--- src/rtl/bus_timer_slave.sv ---
// ============================================================================
// Module   : bus_timer_slave
// Purpose  : Bus-slave interval timer with programmable wait states and IRQ.
// Revision : 1.0
// ============================================================================
`default_nettype none

module bus_timer_slave #(
    parameter int WAIT_CYCLES = 0
) (
    input  logic        clk,
    input  logic        reset,
    input  logic        cs_,
    input  logic        as_,
    input  logic        rw,
    input  logic [1:0]  addr,
    input  logic [31:0] wr_data,
    output logic [31:0] rd_data,
    output logic        rdy_,
    output logic        irq
);

    localparam logic [3:0] c_WAIT = 4'(WAIT_CYCLES);

    typedef enum logic [1:0] {
        ST_IDLE = 2'd0,
        ST_WAIT = 2'd1,
        ST_ACK  = 2'd2
    } state_t;

    state_t      r_state;
    logic [3:0]  r_wait_cnt;
    logic        r_rw;
    logic [1:0]  r_addr;
    logic [31:0] r_rd_hold;
    logic [31:0] r_rd_data;
    logic        r_rdy_n;

    logic        r_start;
    logic        r_periodic;
    logic        r_expired;
    logic [31:0] r_expr;
    logic [31:0] r_counter;

    logic        w_accept;
    logic        w_wr;
    logic        w_expire;
    logic [1:0]  w_sel_addr;
    logic [31:0] w_rd_mux;

    assign w_accept   = (r_state == ST_IDLE) && !cs_ && !as_;
    assign w_wr       = w_accept && !rw;
    assign w_expire   = r_start && (r_counter == r_expr);
    // With no wait states the ACK entry edge is the accept edge itself
    assign w_sel_addr = (r_state == ST_IDLE) ? addr : r_addr;

    always_comb begin
        w_rd_mux = 32'd0;
        case (w_sel_addr)
            2'd0:    w_rd_mux = {30'd0, r_periodic, r_start};
            2'd1:    w_rd_mux = {31'd0, r_expired};
            2'd2:    w_rd_mux = r_expr;
            default: w_rd_mux = r_counter;
        endcase
    end

    always_ff @(posedge clk or negedge reset) begin
        if (!reset) begin
            r_state    <= ST_IDLE;
            r_wait_cnt <= 4'd0;
            r_rw       <= 1'b0;
            r_addr     <= 2'd0;
            r_rd_hold  <= 32'd0;
            r_rd_data  <= 32'd0;
            r_rdy_n    <= 1'b1;
        end else begin
            r_rdy_n   <= 1'b1;
            r_rd_data <= 32'd0;
            case (r_state)
                ST_IDLE: begin
                    if (w_accept) begin
                        r_rw   <= rw;
                        r_addr <= addr;
                        if (c_WAIT != 4'd0) begin
                            r_state    <= ST_WAIT;
                            r_wait_cnt <= c_WAIT;
                        end else begin
                            r_state   <= ST_ACK;
                            r_rd_hold <= w_rd_mux;
                        end
                    end
                end
                ST_WAIT: begin
                    if (r_wait_cnt <= 4'd1) begin
                        r_state    <= ST_ACK;
                        r_wait_cnt <= 4'd0;
                        r_rd_hold  <= w_rd_mux;
                    end else begin
                        r_wait_cnt <= r_wait_cnt - 4'd1;
                    end
                end
                ST_ACK: begin
                    r_rdy_n   <= 1'b0;
                    r_rd_data <= r_rw ? r_rd_hold : 32'd0;
                    r_state   <= ST_IDLE;
                end
                default: begin
                    r_state <= ST_IDLE;
                end
            endcase
        end
    end

    // Bus writes beat the timer, except that an expiration always sets the flag
    always_ff @(posedge clk or negedge reset) begin
        if (!reset) begin
            r_start    <= 1'b0;
            r_periodic <= 1'b0;
            r_expired  <= 1'b0;
            r_expr     <= 32'd0;
            r_counter  <= 32'd0;
        end else begin
            if (w_wr && addr == 2'd0) begin
                r_start    <= wr_data[0];
                r_periodic <= wr_data[1];
            end else if (w_expire && !r_periodic) begin
                r_start <= 1'b0;
            end

            if (w_expire)
                r_expired <= 1'b1;
            else if (w_wr && addr == 2'd1)
                r_expired <= wr_data[0];

            if (w_wr && addr == 2'd2)
                r_expr <= wr_data;

            if (w_wr && addr == 2'd3)
                r_counter <= wr_data;
            else if (w_expire)
                r_counter <= 32'd0;
            else if (r_start)
                r_counter <= r_counter + 32'd1;
        end
    end

    assign rd_data = r_rd_data;
    assign rdy_    = r_rdy_n;
    assign irq     = r_expired;

endmodule

`default_nettype wire

--- config.mk ---
export PLATFORM = ihp-sg13g2
export DESIGN_NAME = bus_timer_slave
export DESIGN_NICKNAME = d
export VERILOG_FILES = /design/src/rtl/bus_timer_slave.sv
export SDC_FILE = /design/constraint.sdc
export NUM_CORES = 1
export LEC_CHECK = 0
export BUFFER_PORTS_ARGS = -buffer_cell sg13g2_buf_2
export CELL_PAD_IN_SITES_DETAIL_PLACEMENT = 0
export CELL_PAD_IN_SITES_GLOBAL_PLACEMENT = 1
export CORE_ASPECT_RATIO = 1.1
export CORE_MARGIN = 22
export CORE_UTILIZATION = 25
export CTS_BUF_LIST = sg13g2_buf_16
export CTS_CLUSTER_SIZE = 4
export DETAILED_ROUTE_END_ITERATION = 10
export GPL_TIMING_DRIVEN = 0
export MAX_ROUTING_LAYER = Metal4
export PLACE_DENSITY = 0.51
export SYNTH_ARGS = -nofsm -noshare
export SYNTH_HDL_FRONTEND = slang
export SYNTH_SLANG_ARGS = --single-unit
--- constraint.sdc ---
create_clock -name clk -period 2.2 [get_ports clk]
set_clock_uncertainty 0.2 [all_clocks]
set_input_delay 0.44 -clock clk [delete_from_list [all_inputs] [get_ports clk]]
set_output_delay 0.44 -clock clk [all_outputs]
set_load 0.05 [all_outputs]
# After elaboration in Yosys (flattened, before gate mapping)
# Cells that the tools add are included.
[totals] wordCells=67 inputBits=39 register_bits=141
[classes] addsub=2 eq_ne=10 magnitude_cmp=1 n_reduce_logical=23 muxes=19
[ops] op="2-to-1 mux 32 bit" n=7
[ops] op="one-hot mux 32 bit (3 select lines)" n=1
[ops] op="one-hot mux 32 bit (2 select lines)" n=1
[ops] op="adder 32 x 1 -> 32 bit (second input constant)" n=1
[ops] op="== test 32 bit" n=1
[ops] op="logical AND 1 bit" n=9
[ops] op="== test 2 bit (second input constant)" n=4
[ops] op="== test 2 x 1 -> 1 bit (second input constant)" n=3
[ops] op="zero test 2 bit" n=3
[ops] op="2-to-1 mux 2 bit" n=3
[ops] op="nonzero test 2 bit" n=3
[ops] op="2-to-1 mux 1 bit" n=5
[ops] op="less-or-equal comparator 4 x 1 -> 1 bit (second input constant)" n=1
[ops] op="zero test 1 bit" n=4
[ops] op="2-to-1 mux 4 bit" n=1
[ops] op="inequality test 2 bit (second input constant)" n=2
[ops] op="one-hot mux 2 bit (2 select lines)" n=1
[ops] op="AND reduction 2 bit" n=2
[ops] op="subtractor 4 x 1 -> 4 bit (second input constant)" n=1
[ops] op="AND reduction 3 bit" n=1
[ops] op="nonzero test 3 bit" n=1

# Depth between registers and ports, before layout
# Gate-level depths: netlist of the first run.
[depth] ltp_word=7 ltp_mapped=9 ltp_nobuf=6

# Worst setup path after synthesis of the first run
# No wires, ideal clock.
[synth_path] kind="input port to flip-flop" startpoint="in as_" endpoint="reg r_counter[4]" t_required_ns=1.862 setup_ns=0.138 n_path_buf=2 path_stages=6 arrival_time_ns=1.258 slack_ns=0.604 path_cell_list="nor4_1 and3_1 buf_4 buf_4 a21oi_1 nor4_1"
[synth_via] elab_chain_len=5
[synth_lines] item="start: declaration" line="14" source="input logic as_,"
[synth_lines] item="zero test 1 bit (*)" line="51" source="assign w_accept = (r_state == ST_IDLE) && !cs_ && !as_;"
[synth_lines] item="logical AND 1 bit (*)" line="51"
[synth_lines] item="logical AND 1 bit (*)" line="52" source="assign w_wr = w_accept && !rw;"
[synth_lines] item="logical AND 1 bit (*)" line="138" source="if (w_wr && addr == 2'd3)"
[synth_lines] item="nonzero test 3 bit (no source line) or 2-to-1 mux 32 bit (tied branches)"
[synth_lines] item="end signal: assignment" line="139" source="r_counter <= wr_data;"
[synth_lines] item="end signal: assignment" line="143" source="r_counter <= r_counter + 32'd1;"
[synth_lines] item="end: declaration" line="43" source="logic [31:0] r_counter;"
# Every way passes the cells marked *; elsewhere a longest branch is shown, timed or not.
# A chain may end at the register's enable or synchronous reset.

# Final worst setup path of the first run
[layout_path] startpoint="reg r_counter[12]" endpoint="reg r_counter[18]"
[layout_via] elab_chain_len=4
[layout_lines] item="adder 32 x 1 -> 32 bit or == test 32 bit (tied branches)" line="143, 53"
[layout_lines] item="2-to-1 mux 32 bit or logical AND 1 bit (tied branches)" line="142, 53"
[layout_lines] item="2-to-1 mux 32 bit" line="140" source="else if (w_expire)"
[layout_lines] item="2-to-1 mux 32 bit" line="138"
# Several ways; a longest one is shown, not always the timed one. The select of a mux whose other input is x is not followed.

==> results of run 1 <==
## stage by stage
| stage | setup TNS (ns) | hold slack (ns) |
|---|---|---|
| floorplan | 0 | 0.04445 |
| global placement | -63.06 | 0.06408 |
| detailed placement | -4.110 | 0.06662 |
| CTS | 0 | 0.07024 |
| global route | 0 | 0.003905 |
| finish | 0 | 0.06954 |
## Yosys cell counts
cell        n  area [um^2]
dfrbpq_1  136         6662
mux2_1     69         1252
nor2_1     44        319.3
inv_1      42        228.6
and2_1     41        372.0
nand3_1    35        317.5
xor2_1     34        493.5
a22oi_1    32        347.2
nor3_1     25        226.8
buf_1      23        166.9
nand4_1    21        228.6
nor4_1     17        185.1
buf_8      15        353.8
nand2_1    15        108.9
xnor2_1    15        217.7
buf_2      12        108.9
a21o_1     11        139.7
a21oi_1    10        90.72
buf_4       9        130.6
nor4_2      7        152.4
o21ai_1     7        63.50
nand2b_1    5        45.36
or4_1       5        72.58
nand3b_1    4        50.80
or2_1       4        36.29
and3_1      3        38.10
nor3_2      2        32.66
or3_1       2        25.40
and4_1      1        14.52
and4_2      1        16.33
mux2_2      1        19.96
mux4_1      1        38.10
nand2_2     1        10.89
or4_2       1        16.33
## logic make-up after synthesis
group	Yosys count	synth area share, %
flops	136	52.95
simple gates	234	18.04
compound gates	60	5.095
buf+inv	101	7.858
mux	71	10.41
xor+xnor	49	5.652
## final cells by class
cell class                 instances  share of cell area (%)
buffer                            59                   4.745
clock buffer                      49                   13.87
clock inverter                     8                  0.2718
inverter                          42                   1.427
multi-input combinational        414                   30.93
sequential                       136                   41.59
timing repair buffer             139                   7.169
## timing repair
item,4_1_cts,5_1_grt
resized for setup,2,3
setup buffers,1,5
cloned,0,0
pin swaps,1,4
setup endpoints to repair,16,9
endpoints found under the hold margin,0,0
## path summary, 6_finish.rpt
kind                          startpoint       endpoint  slack [ns]  depth (start not counted)
setup reg to reg           r_counter[12]  r_counter[18]        0.14                         11
setup / recovery           r_counter[12]  r_counter[18]        0.14                         11
max in group asynchronous          reset  r_rd_hold[11]        0.49                          6
hold reg to reg             r_rd_hold[6]     rd_data[6]        0.07                          1
min in group asynchronous          reset    rd_data[31]        0.52                          3
hold / removal              r_rd_hold[6]     rd_data[6]        0.07                          1
## per-layer routing
metal / routed length [um] / vias up / global-route usage [%]
Metal5: 0 / - / -
Metal4: 375 / 0 / 0.06710
Metal3: 14490 / 42 / 9.818
Metal2: 16530 / 2422 / 14.15
Metal1: - / 2751 / -
## power by group through the flow
stage	Sequential [W]	Clock, W	Combinational (W)
6_report	0.00405	0.00434	0.00119
5_1_grt	0.00409	0.00451	0.00132
4_1_cts	0.00405	0.00438	0.00120
3_5_place_dp	0.00407	0	0.00120
3_3_place_gp	0.00409	0	0.00116
2_1_floorplan	0.00405	0	0.000799
## sequential cells by signal, indices dropped and copies added (netlist names)
signal      cells
rdy_            1
r_rw            1
irq             1
r_counter      32
r_periodic      1
r_rd_hold      32
r_addr          2
r_start         1
r_state         1
rd_data        32
r_expr         32
==> results.tsv, run 1 <==
metric	value	unit
worst_pin_slew	0.4570	ns
synth_cells	651	
wire_per_inst	37.06	um
drcViolationCount	0	
syn_area	12580	um^2
min_period_over_period	93.46	%
power.share.clock	45.3	%
start_kind	flop	
hold_viol_final	0	
slew_violations	0	
multi_input_area	4955	um^2
dieArea	72040	um^2
finalSetupViolations	0	
slowest_delay	0.19	ns
place_inst	784	
leakage	2244	nW
final_common_cell	dfrbpq_1	
die_y	279.3	um
final_cell_mix	dfrbpq_1 (136), buf_2 (89), buf_1 (85)	
placed_area	13680	um^2
finalNonFillerCells	847	
grt_max_degree	17	
cp_data_required_time	2.16	ns
routed_via_density	6.157	
synthDistinctLibCells	34	
cp_top_family	buffers and inverters	
drv_fanout	1	
chipWidth	257.9	um
core	50060	um^2
cts_tree	built	
clockBufferDepth	3	
fillers	3267	
area_delta_synth_final	27.31	%
cts_max_level	5	
final_cell_area	16020	um^2
io_buffers	72	
status	finished, violations left	
cts_sinks	136	
routed-via-count	5215	
clock-root-buffer	buf_16	
synth-seq-cells	136	
routed_wl	31390	um
cts_buffers	49	
rows	62	
ys_seq_area_share	52.95	%
start_util	25.14	%
setup_ws	0.1439	ns
cp-end-kind	flop	
p_total	0.009575	W
syn_nets	690	
utilization	32.00	%
yosys_warnings	1	
dp_hpwl	24480	um
swShare	19.88	%
max-vdd-ir-drop	10.18	mV
crit_path_max_fanout	8	
clk_latency	0.30	ns
place_congestion	0.5925	
ant_nets	0	
first_pass_iters	4	
share_seq_of_total_power	42.3	%
p_per_area	597.6	nW/um^2
register_area	6662	um^2
clk_pin_slew_worst_paths	0.02	ns
p_sw	0.001903	W
syn_avg_cell_area	19.33	um^2
max_slew_margin	81.77	%
power.internal	0.007669	W
drive_gt1_share	20.90	%
grt_pass1_vias	5797	
grt_first_pass_wirelength	46000	um
maxCapViolCount	0	
rsz0062_at_grt	no	
worstHoldPathType	reg2reg	
violations	fanout limit	
crit_slowest_cell	xor2_1	
antenna_found_initial	0	
n_antenna_cell	0	
holdBufCountCts	0	
drtIter0Drc	215	
nWellTaps	0	
path_class	reg2reg	
grt-ovfl-total	0	
layout.nets	880	
comb_power_share	12.4	%
pre_cts_slack	-0.2285	ns
top_level_ports	73	
crit_arrival	2.02	ns
grt_use_total	8.166	%
crit_chain	buf_4 > buf_1 > xor2_1 > nor4_2 > nand4_1 > buf_2 > nor3_2 > buf_4 > buf_2 > nor3_1 > a21o_1	
fin_crit	2.056	ns
max_freq	0.4864	GHz
cp_num_buf_inv	5	
(Power assumes the default switching activity.)
==> run 2: changes to the inputs <==
==> constraint.sdc (replaced) <==
create_clock -name clk -period 2.7 [get_ports clk]
set_clock_uncertainty 0.2 [all_clocks]
set_input_delay 0.54 -clock clk [delete_from_list [all_inputs] [get_ports clk]]
set_output_delay 0.54 -clock clk [all_outputs]
set_load 0.05 [all_outputs]
==> run 2 against run 1 <==
  * The run still ends with fanout limit unresolved
  * Total power fell by 19%
  * Wire length is 0.22% lower
  * Global-route usage barely moved
  * Combinational power decreased by 19%
  * Sequential share of layout area rose by 0.19 points
  * Largest power group unchanged
==> results.tsv, run 2 (synthesis results as in run 1) <==
metric	value	unit	change
status	finished, violations left		
violations	fanout limit		
crit_chain	buf_2 > nor4_1 > and3_1 > buf_4 > buf_1 > buf_2 > buf_1 > a21oi_1 > nor4_1		
slew_violations	0		unchanged
routed-wl-metal3	14410	um	-0.58%
rows	62		unchanged
max-vdd-ir-drop	8.319	mV	-18%
final_common_cell	dfrbpq_1		
grt_use_total	8.147	%	-0.019 points
multi_input_area	4933	um^2	-0.44%
drtIter0Drc	215		unchanged
routed_via_density	6.157		about the same
ant_nets	0		unchanged
n_antenna_cell	0		unchanged
max_freq	0.4393	GHz	
leakage	2249	nW	+0.21%
finalSetupViolations	0		unchanged
holdCritStartpoint	r_rd_hold[6]		
drcViolationCount	0		unchanged
max_slew_margin	81.90	%	+0.13 points
final_cell_area	15950	um^2	-0.46%
io_buffers	72		unchanged
register_area	6662	um^2	unchanged
routed-via-count	5178		-0.71%
antenna_found_initial	0		unchanged
grt_max_degree	17		unchanged
drive_gt1_share	20.21	%	-0.68 points
place_congestion	0.5925		unchanged
first_pass_iters	4		unchanged
worst_pin_slew	0.4538	ns	-0.003223 ns
cts_sinks	136		unchanged
min_to	rd_data[6]		
grt_pass1_vias	5793		-0.069%
hold_viol_final	0		unchanged
p_total	0.007801	W	-19%
wire_per_inst	37.25	um	+0.49%
start_util	25.14	%	unchanged
maxCapViolCount	0		unchanged
top_level_ports	73		unchanged
fillers	3268		+0.031%
chipWidth	257.9	um	unchanged
wl_metal4	343	um	-8.5%
rsz0062_at_grt	no		
r2r_slack	0.46	ns	+0.32 ns
dp_hpwl	24480	um	unchanged
area_delta_synth_final	26.72	%	
finalNonFillerCells	841		-0.71%
final_cell_mix	dfrbpq_1 (136), buf_1 (84), buf_2 (84)		
holdPathStages	1		unchanged
worstHoldPathType	reg2reg		
core	50060	um^2	unchanged
p_per_area	489.2	nW/um^2	-18%
clk_latency	0.31	ns	about the same
ctsResizeCount	0		-2
crit_arrival	2.20	ns	+0.18 ns
clk_pin_slew_worst_paths	0.02	ns	about the same
r2r_start	r_counter[12]		
slowest_delay	0.33	ns	+0.14 ns
min_period_over_period	84.31	%	
routed_wl	31320	um	-0.22%
cp-end-kind	flop		
holdBufCountCts	0		unchanged
setup_ws	0.4236	ns	+0.2797 ns
path_class	in2reg		
wl_metal2	16580	um	+0.28%
die_y	279.3	um	unchanged
nWellTaps	0		unchanged
layout.nets	874		-0.68%
cts_buffers	49		unchanged
cts_tree	built		
reg2regPathDepth	9		-2
pre_cts_slack	0.1715	ns	+0.4000 ns
crit_path_max_fanout	8		unchanged
crit_slowest_cell	nor4_1		
placed_area	13680	um^2	unchanged
place_inst	784		unchanged
start_kind	primary input		
clockBufferDepth	3		unchanged
cts_max_level	5		unchanged
grt-ovfl-total	0		unchanged
fin_crit	2.276	ns	
grt_first_pass_wirelength	45900	um	-0.22%
drv_fanout	1		unchanged
clock-root-buffer	buf_16		
timing.rr.end	r_counter[13]		
cp_data_required_time	2.63	ns	+0.47 ns
dieArea	72040	um^2	unchanged
cts_setup_buffers	0		-1
## run 2: cell count changes in the layout (fill, tap and decap cells not counted), sizes merged
cell	change
buf	-6
## run 2: metrics by stage
stage               setup TNS, ns  util, %  hold WS (ns)
floorplan                       0        -       0.04445
global placement           -8.774    26.44       0.06408
detailed placement              0    27.33       0.06662
CTS                             0    31.86       0.07024
global route                    0    31.86       0.05874
finish                          0    31.86       0.06859
## run 2: cell type report
type,count,share of cell area (%)
Inverter,42,1.434
Sequential cell,136,41.78
Buffer,59,4.767
Clock buffer,49,13.94
Timing Repair Buffer,133,6.872
Clock inverter,8,0.2731
Multi-Input combinational cell,414,30.94
## run 2: routing by layer
layer   up-vias  part of all wire, %  track usage [%]
Metal1     2740                    -                -
Metal2     2394                   53            14.13
Metal3       44                   46            9.790
Metal4        0                  1.1          0.06710
Metal5        -                    0                -
## run 2: where the power goes
part	internal [W]	switching, W
clock network	0.00263	0.000901
registers	0.00314	0.000155
logic	0.000471	0.000495
total	0.00625	0.00155
## run 2: worst max path at each step
stage | from | end | slack [ns] | depth (start not counted)
detailed placement | as_ | r_counter[12] | 0.17 | 9
global route | r_counter[12] | r_counter[19] | 0.17 | 9
CTS | r_counter[12] | r_counter[25] | 0.38 | 9
finish | as_ | r_counter[12] | 0.42 | 9
floorplan | as_ | r_counter[4] | 1.00 | 6
global placement | reset | rd_data[20] | -0.13 | 1
## run 2: worst max-delay path, delay by kind of cell
kind | cells | cell delay (ns)
buffers and inverters | 5 | 0.79
AND/OR/NAND/NOR | 3 | 0.78
AO/OA/AOI/OAI | 1 | 0.10
==> run 3: changes to the inputs <==
==> constraint.sdc (replaced) <==
create_clock -name clk -period 2.3 [get_ports clk]
set_clock_uncertainty 0.2 [all_clocks]
set_input_delay 0.46 -clock clk [delete_from_list [all_inputs] [get_ports clk]]
set_output_delay 0.46 -clock clk [all_outputs]
set_load 0.05 [all_outputs]
==> run 3 against run 2 <==
  * Largest power group unchanged
  * Critical path type is now reg2reg
  * Worst setup slack worse by 0.24 ns
  * The flow still finishes with violations (fanout limit)
  * Non-clock buffer count is 3 higher
  * Design area is 0.23% higher
  * Via count is 0.31% higher
  * Die area stayed put
  * Wire length hardly changed
  * Sequential share of layout area is 0.095 points lower
  * Cell count is 0.36% higher
  * Critical path depth is 1 higher
  * Flip-flop and latch count stayed put
==> results.tsv, run 3 (synthesis results as in run 1) <==
metric	value	unit	change
grt-ovfl-total	0		unchanged
chipWidth	257.9	um	unchanged
crit_path_max_fanout	8		unchanged
start_util	25.14	%	unchanged
clk_latency	0.29	ns	-0.02 ns
slowest_delay	0.25	ns	-0.08 ns
top_level_ports	73		unchanged
final_cell_mix	dfrbpq_1 (136), buf_2 (86), buf_1 (85)		
r2r_slack	0.18	ns	-0.28 ns
cts_tree	built		
max-vdd-ir-drop	9.811	mV	+18%
cp_top_family	simple AND/OR/NAND/NOR gates		
start_kind	flop		
ant_nets	0		unchanged
first_pass_iters	4		unchanged
nWellTaps	0		unchanged
status	finished, violations left		
grt.metal3_usage	9.790	%	unchanged
grt_use_total	8.147	%	unchanged
layout.nets	877		+0.34%
grt_pass1_vias	5793		unchanged
n_antenna_cell	0		unchanged
tns	0	ns	unchanged
rows	62		unchanged
routed-via-count	5194		+0.31%
place_congestion	0.5925		unchanged
placed_area	13680	um^2	unchanged
drtIter0Drc	257		+20%
routed-wl-metal3	14420	um	about the same
maxCapViolCount	0		unchanged
holdBufCountCts	0		unchanged
cp_data_required_time	2.27	ns	-0.36 ns
clock-root-buffer	buf_16		
cts_sinks	136		unchanged
core	50060	um^2	unchanged
crit_slowest_cell	nand4_1		
finalSetupViolations	0		unchanged
top_usage_layer	Metal2		
leakage	2246	nW	-0.13%
min_period_over_period	92.16	%	
fin_crit	2.120	ns	
hold_viol_final	0		unchanged
wl_metal4	283	um	-17%
cp_num_buf_inv	4		-1
crit_chain	buf_4 > buf_1 > xor2_1 > nor4_1 > nand4_1 > nor3_2 > buf_4 > buf_2 > nor3_2 > a21o_1		
die_y	279.3	um	unchanged
antenna_found_initial	0		unchanged
dp_hpwl	24480	um	unchanged
utilization	31.93	%	+0.073 points
cts_buffers	49		unchanged
wl_metal2	16650	um	+0.43%
path_class	reg2reg		
crit_arrival	2.09	ns	-0.11 ns
violations	fanout limit		
grt_max_degree	17		unchanged
drv_fanout	1		unchanged
slew_violations	0		unchanged
cp-end-kind	flop		
drive_gt1_share	20.50	%	+0.28 points
routed_via_density	6.154		about the same
use_metal4	0.06710	%	unchanged
cts_max_level	5		unchanged
io_buffers	72		unchanged
metal2_usage	14.13	%	unchanged
routed_wl	31350	um	about the same
hold_ws	0.06936	ns	+0.0007732 ns
rsz0062_at_grt	no		
final_cell_area	15980	um^2	+0.23%
p_per_area	573.2	nW/um^2	+17%
clk_pin_slew_worst_paths	0.02	ns	about the same
clockBufferDepth	3		unchanged
worst_pin_slew	0.4450	ns	-0.008805 ns
dieArea	72040	um^2	unchanged
max_freq	0.4718	GHz	
max_slew_margin	82.25	%	+0.35 points
grt_first_pass_wirelength	45900	um	unchanged
drcViolationCount	0		unchanged
final_common_cell	dfrbpq_1		
worstHoldPathType	reg2reg		
area_delta_synth_final	27.00	%	
wire_per_inst	37.14	um	-0.28%
run 3: cell types whose count changed in the layout (fill, tap and decap cells not counted), sizes merged:
| cell | before | now |
|---|---|---|
| buf | 241 | 244 |
run 3: timing repair:
action                                  CTS  global route
gates resized for setup                   0             2
setup buffers                             0             3
gates cloned                              0             0
endpoints found under the setup margin    7            13
pin swaps                                 1             2
run 3: stage by stage:
step / power, W / instances / worst slack (ns)
after global placement: 0.005018 / 723 / -0.4481
after global routing: 0.009468 / 844 / 0.02464
after detailed placement: 0.005043 / 784 / -0.1485
after floorplan: 0.004639 / 651 / 0.6840
after CTS: 0.009219 / 841 / 0.01303
final: 0.009161 / 844 / 0.1803
run 3: report_power, final:
part	total (W)	switching, W	internal, W
sequential	0.00387	0.000182	0.00369
clock	0.00415	0.00106	0.00309
combinational	0.00114	0.000583	0.000553
run 3: final timing paths:
kind | from | cells after the start | to
setup / recovery | r_counter[12] | 10 | r_counter[21]
hold / removal | r_rd_hold[8] | 1 | rd_data[8]
setup reg to reg | r_counter[12] | 10 | r_counter[21]
hold reg to reg | r_rd_hold[8] | 1 | rd_data[8]
max in group asynchronous | reset | 6 | r_rd_hold[11]
min in group asynchronous | reset | 3 | rd_data[31]
run 3: layout make-up:
| type | count | area, um^2 |
|---|---|---|
| plain buffers | 59 | 760.2 |
| clock buffers | 49 | 2223 |
| clock inverters | 8 | 43.55 |
| fillers | 3272 | 34080 |
| inverters | 42 | 228.6 |
| multi-input cells | 414 | 4944 |
| flip-flops and latches | 136 | 6662 |
| repair buffers | 136 | 1121 |
run 3: per-layer routing:
metal   part of all wire [%]  vias up
Metal4                  0.90        0
Metal1                     -     2745
Metal2                    53     2408
Metal3                    46       41
Metal5                     0        -
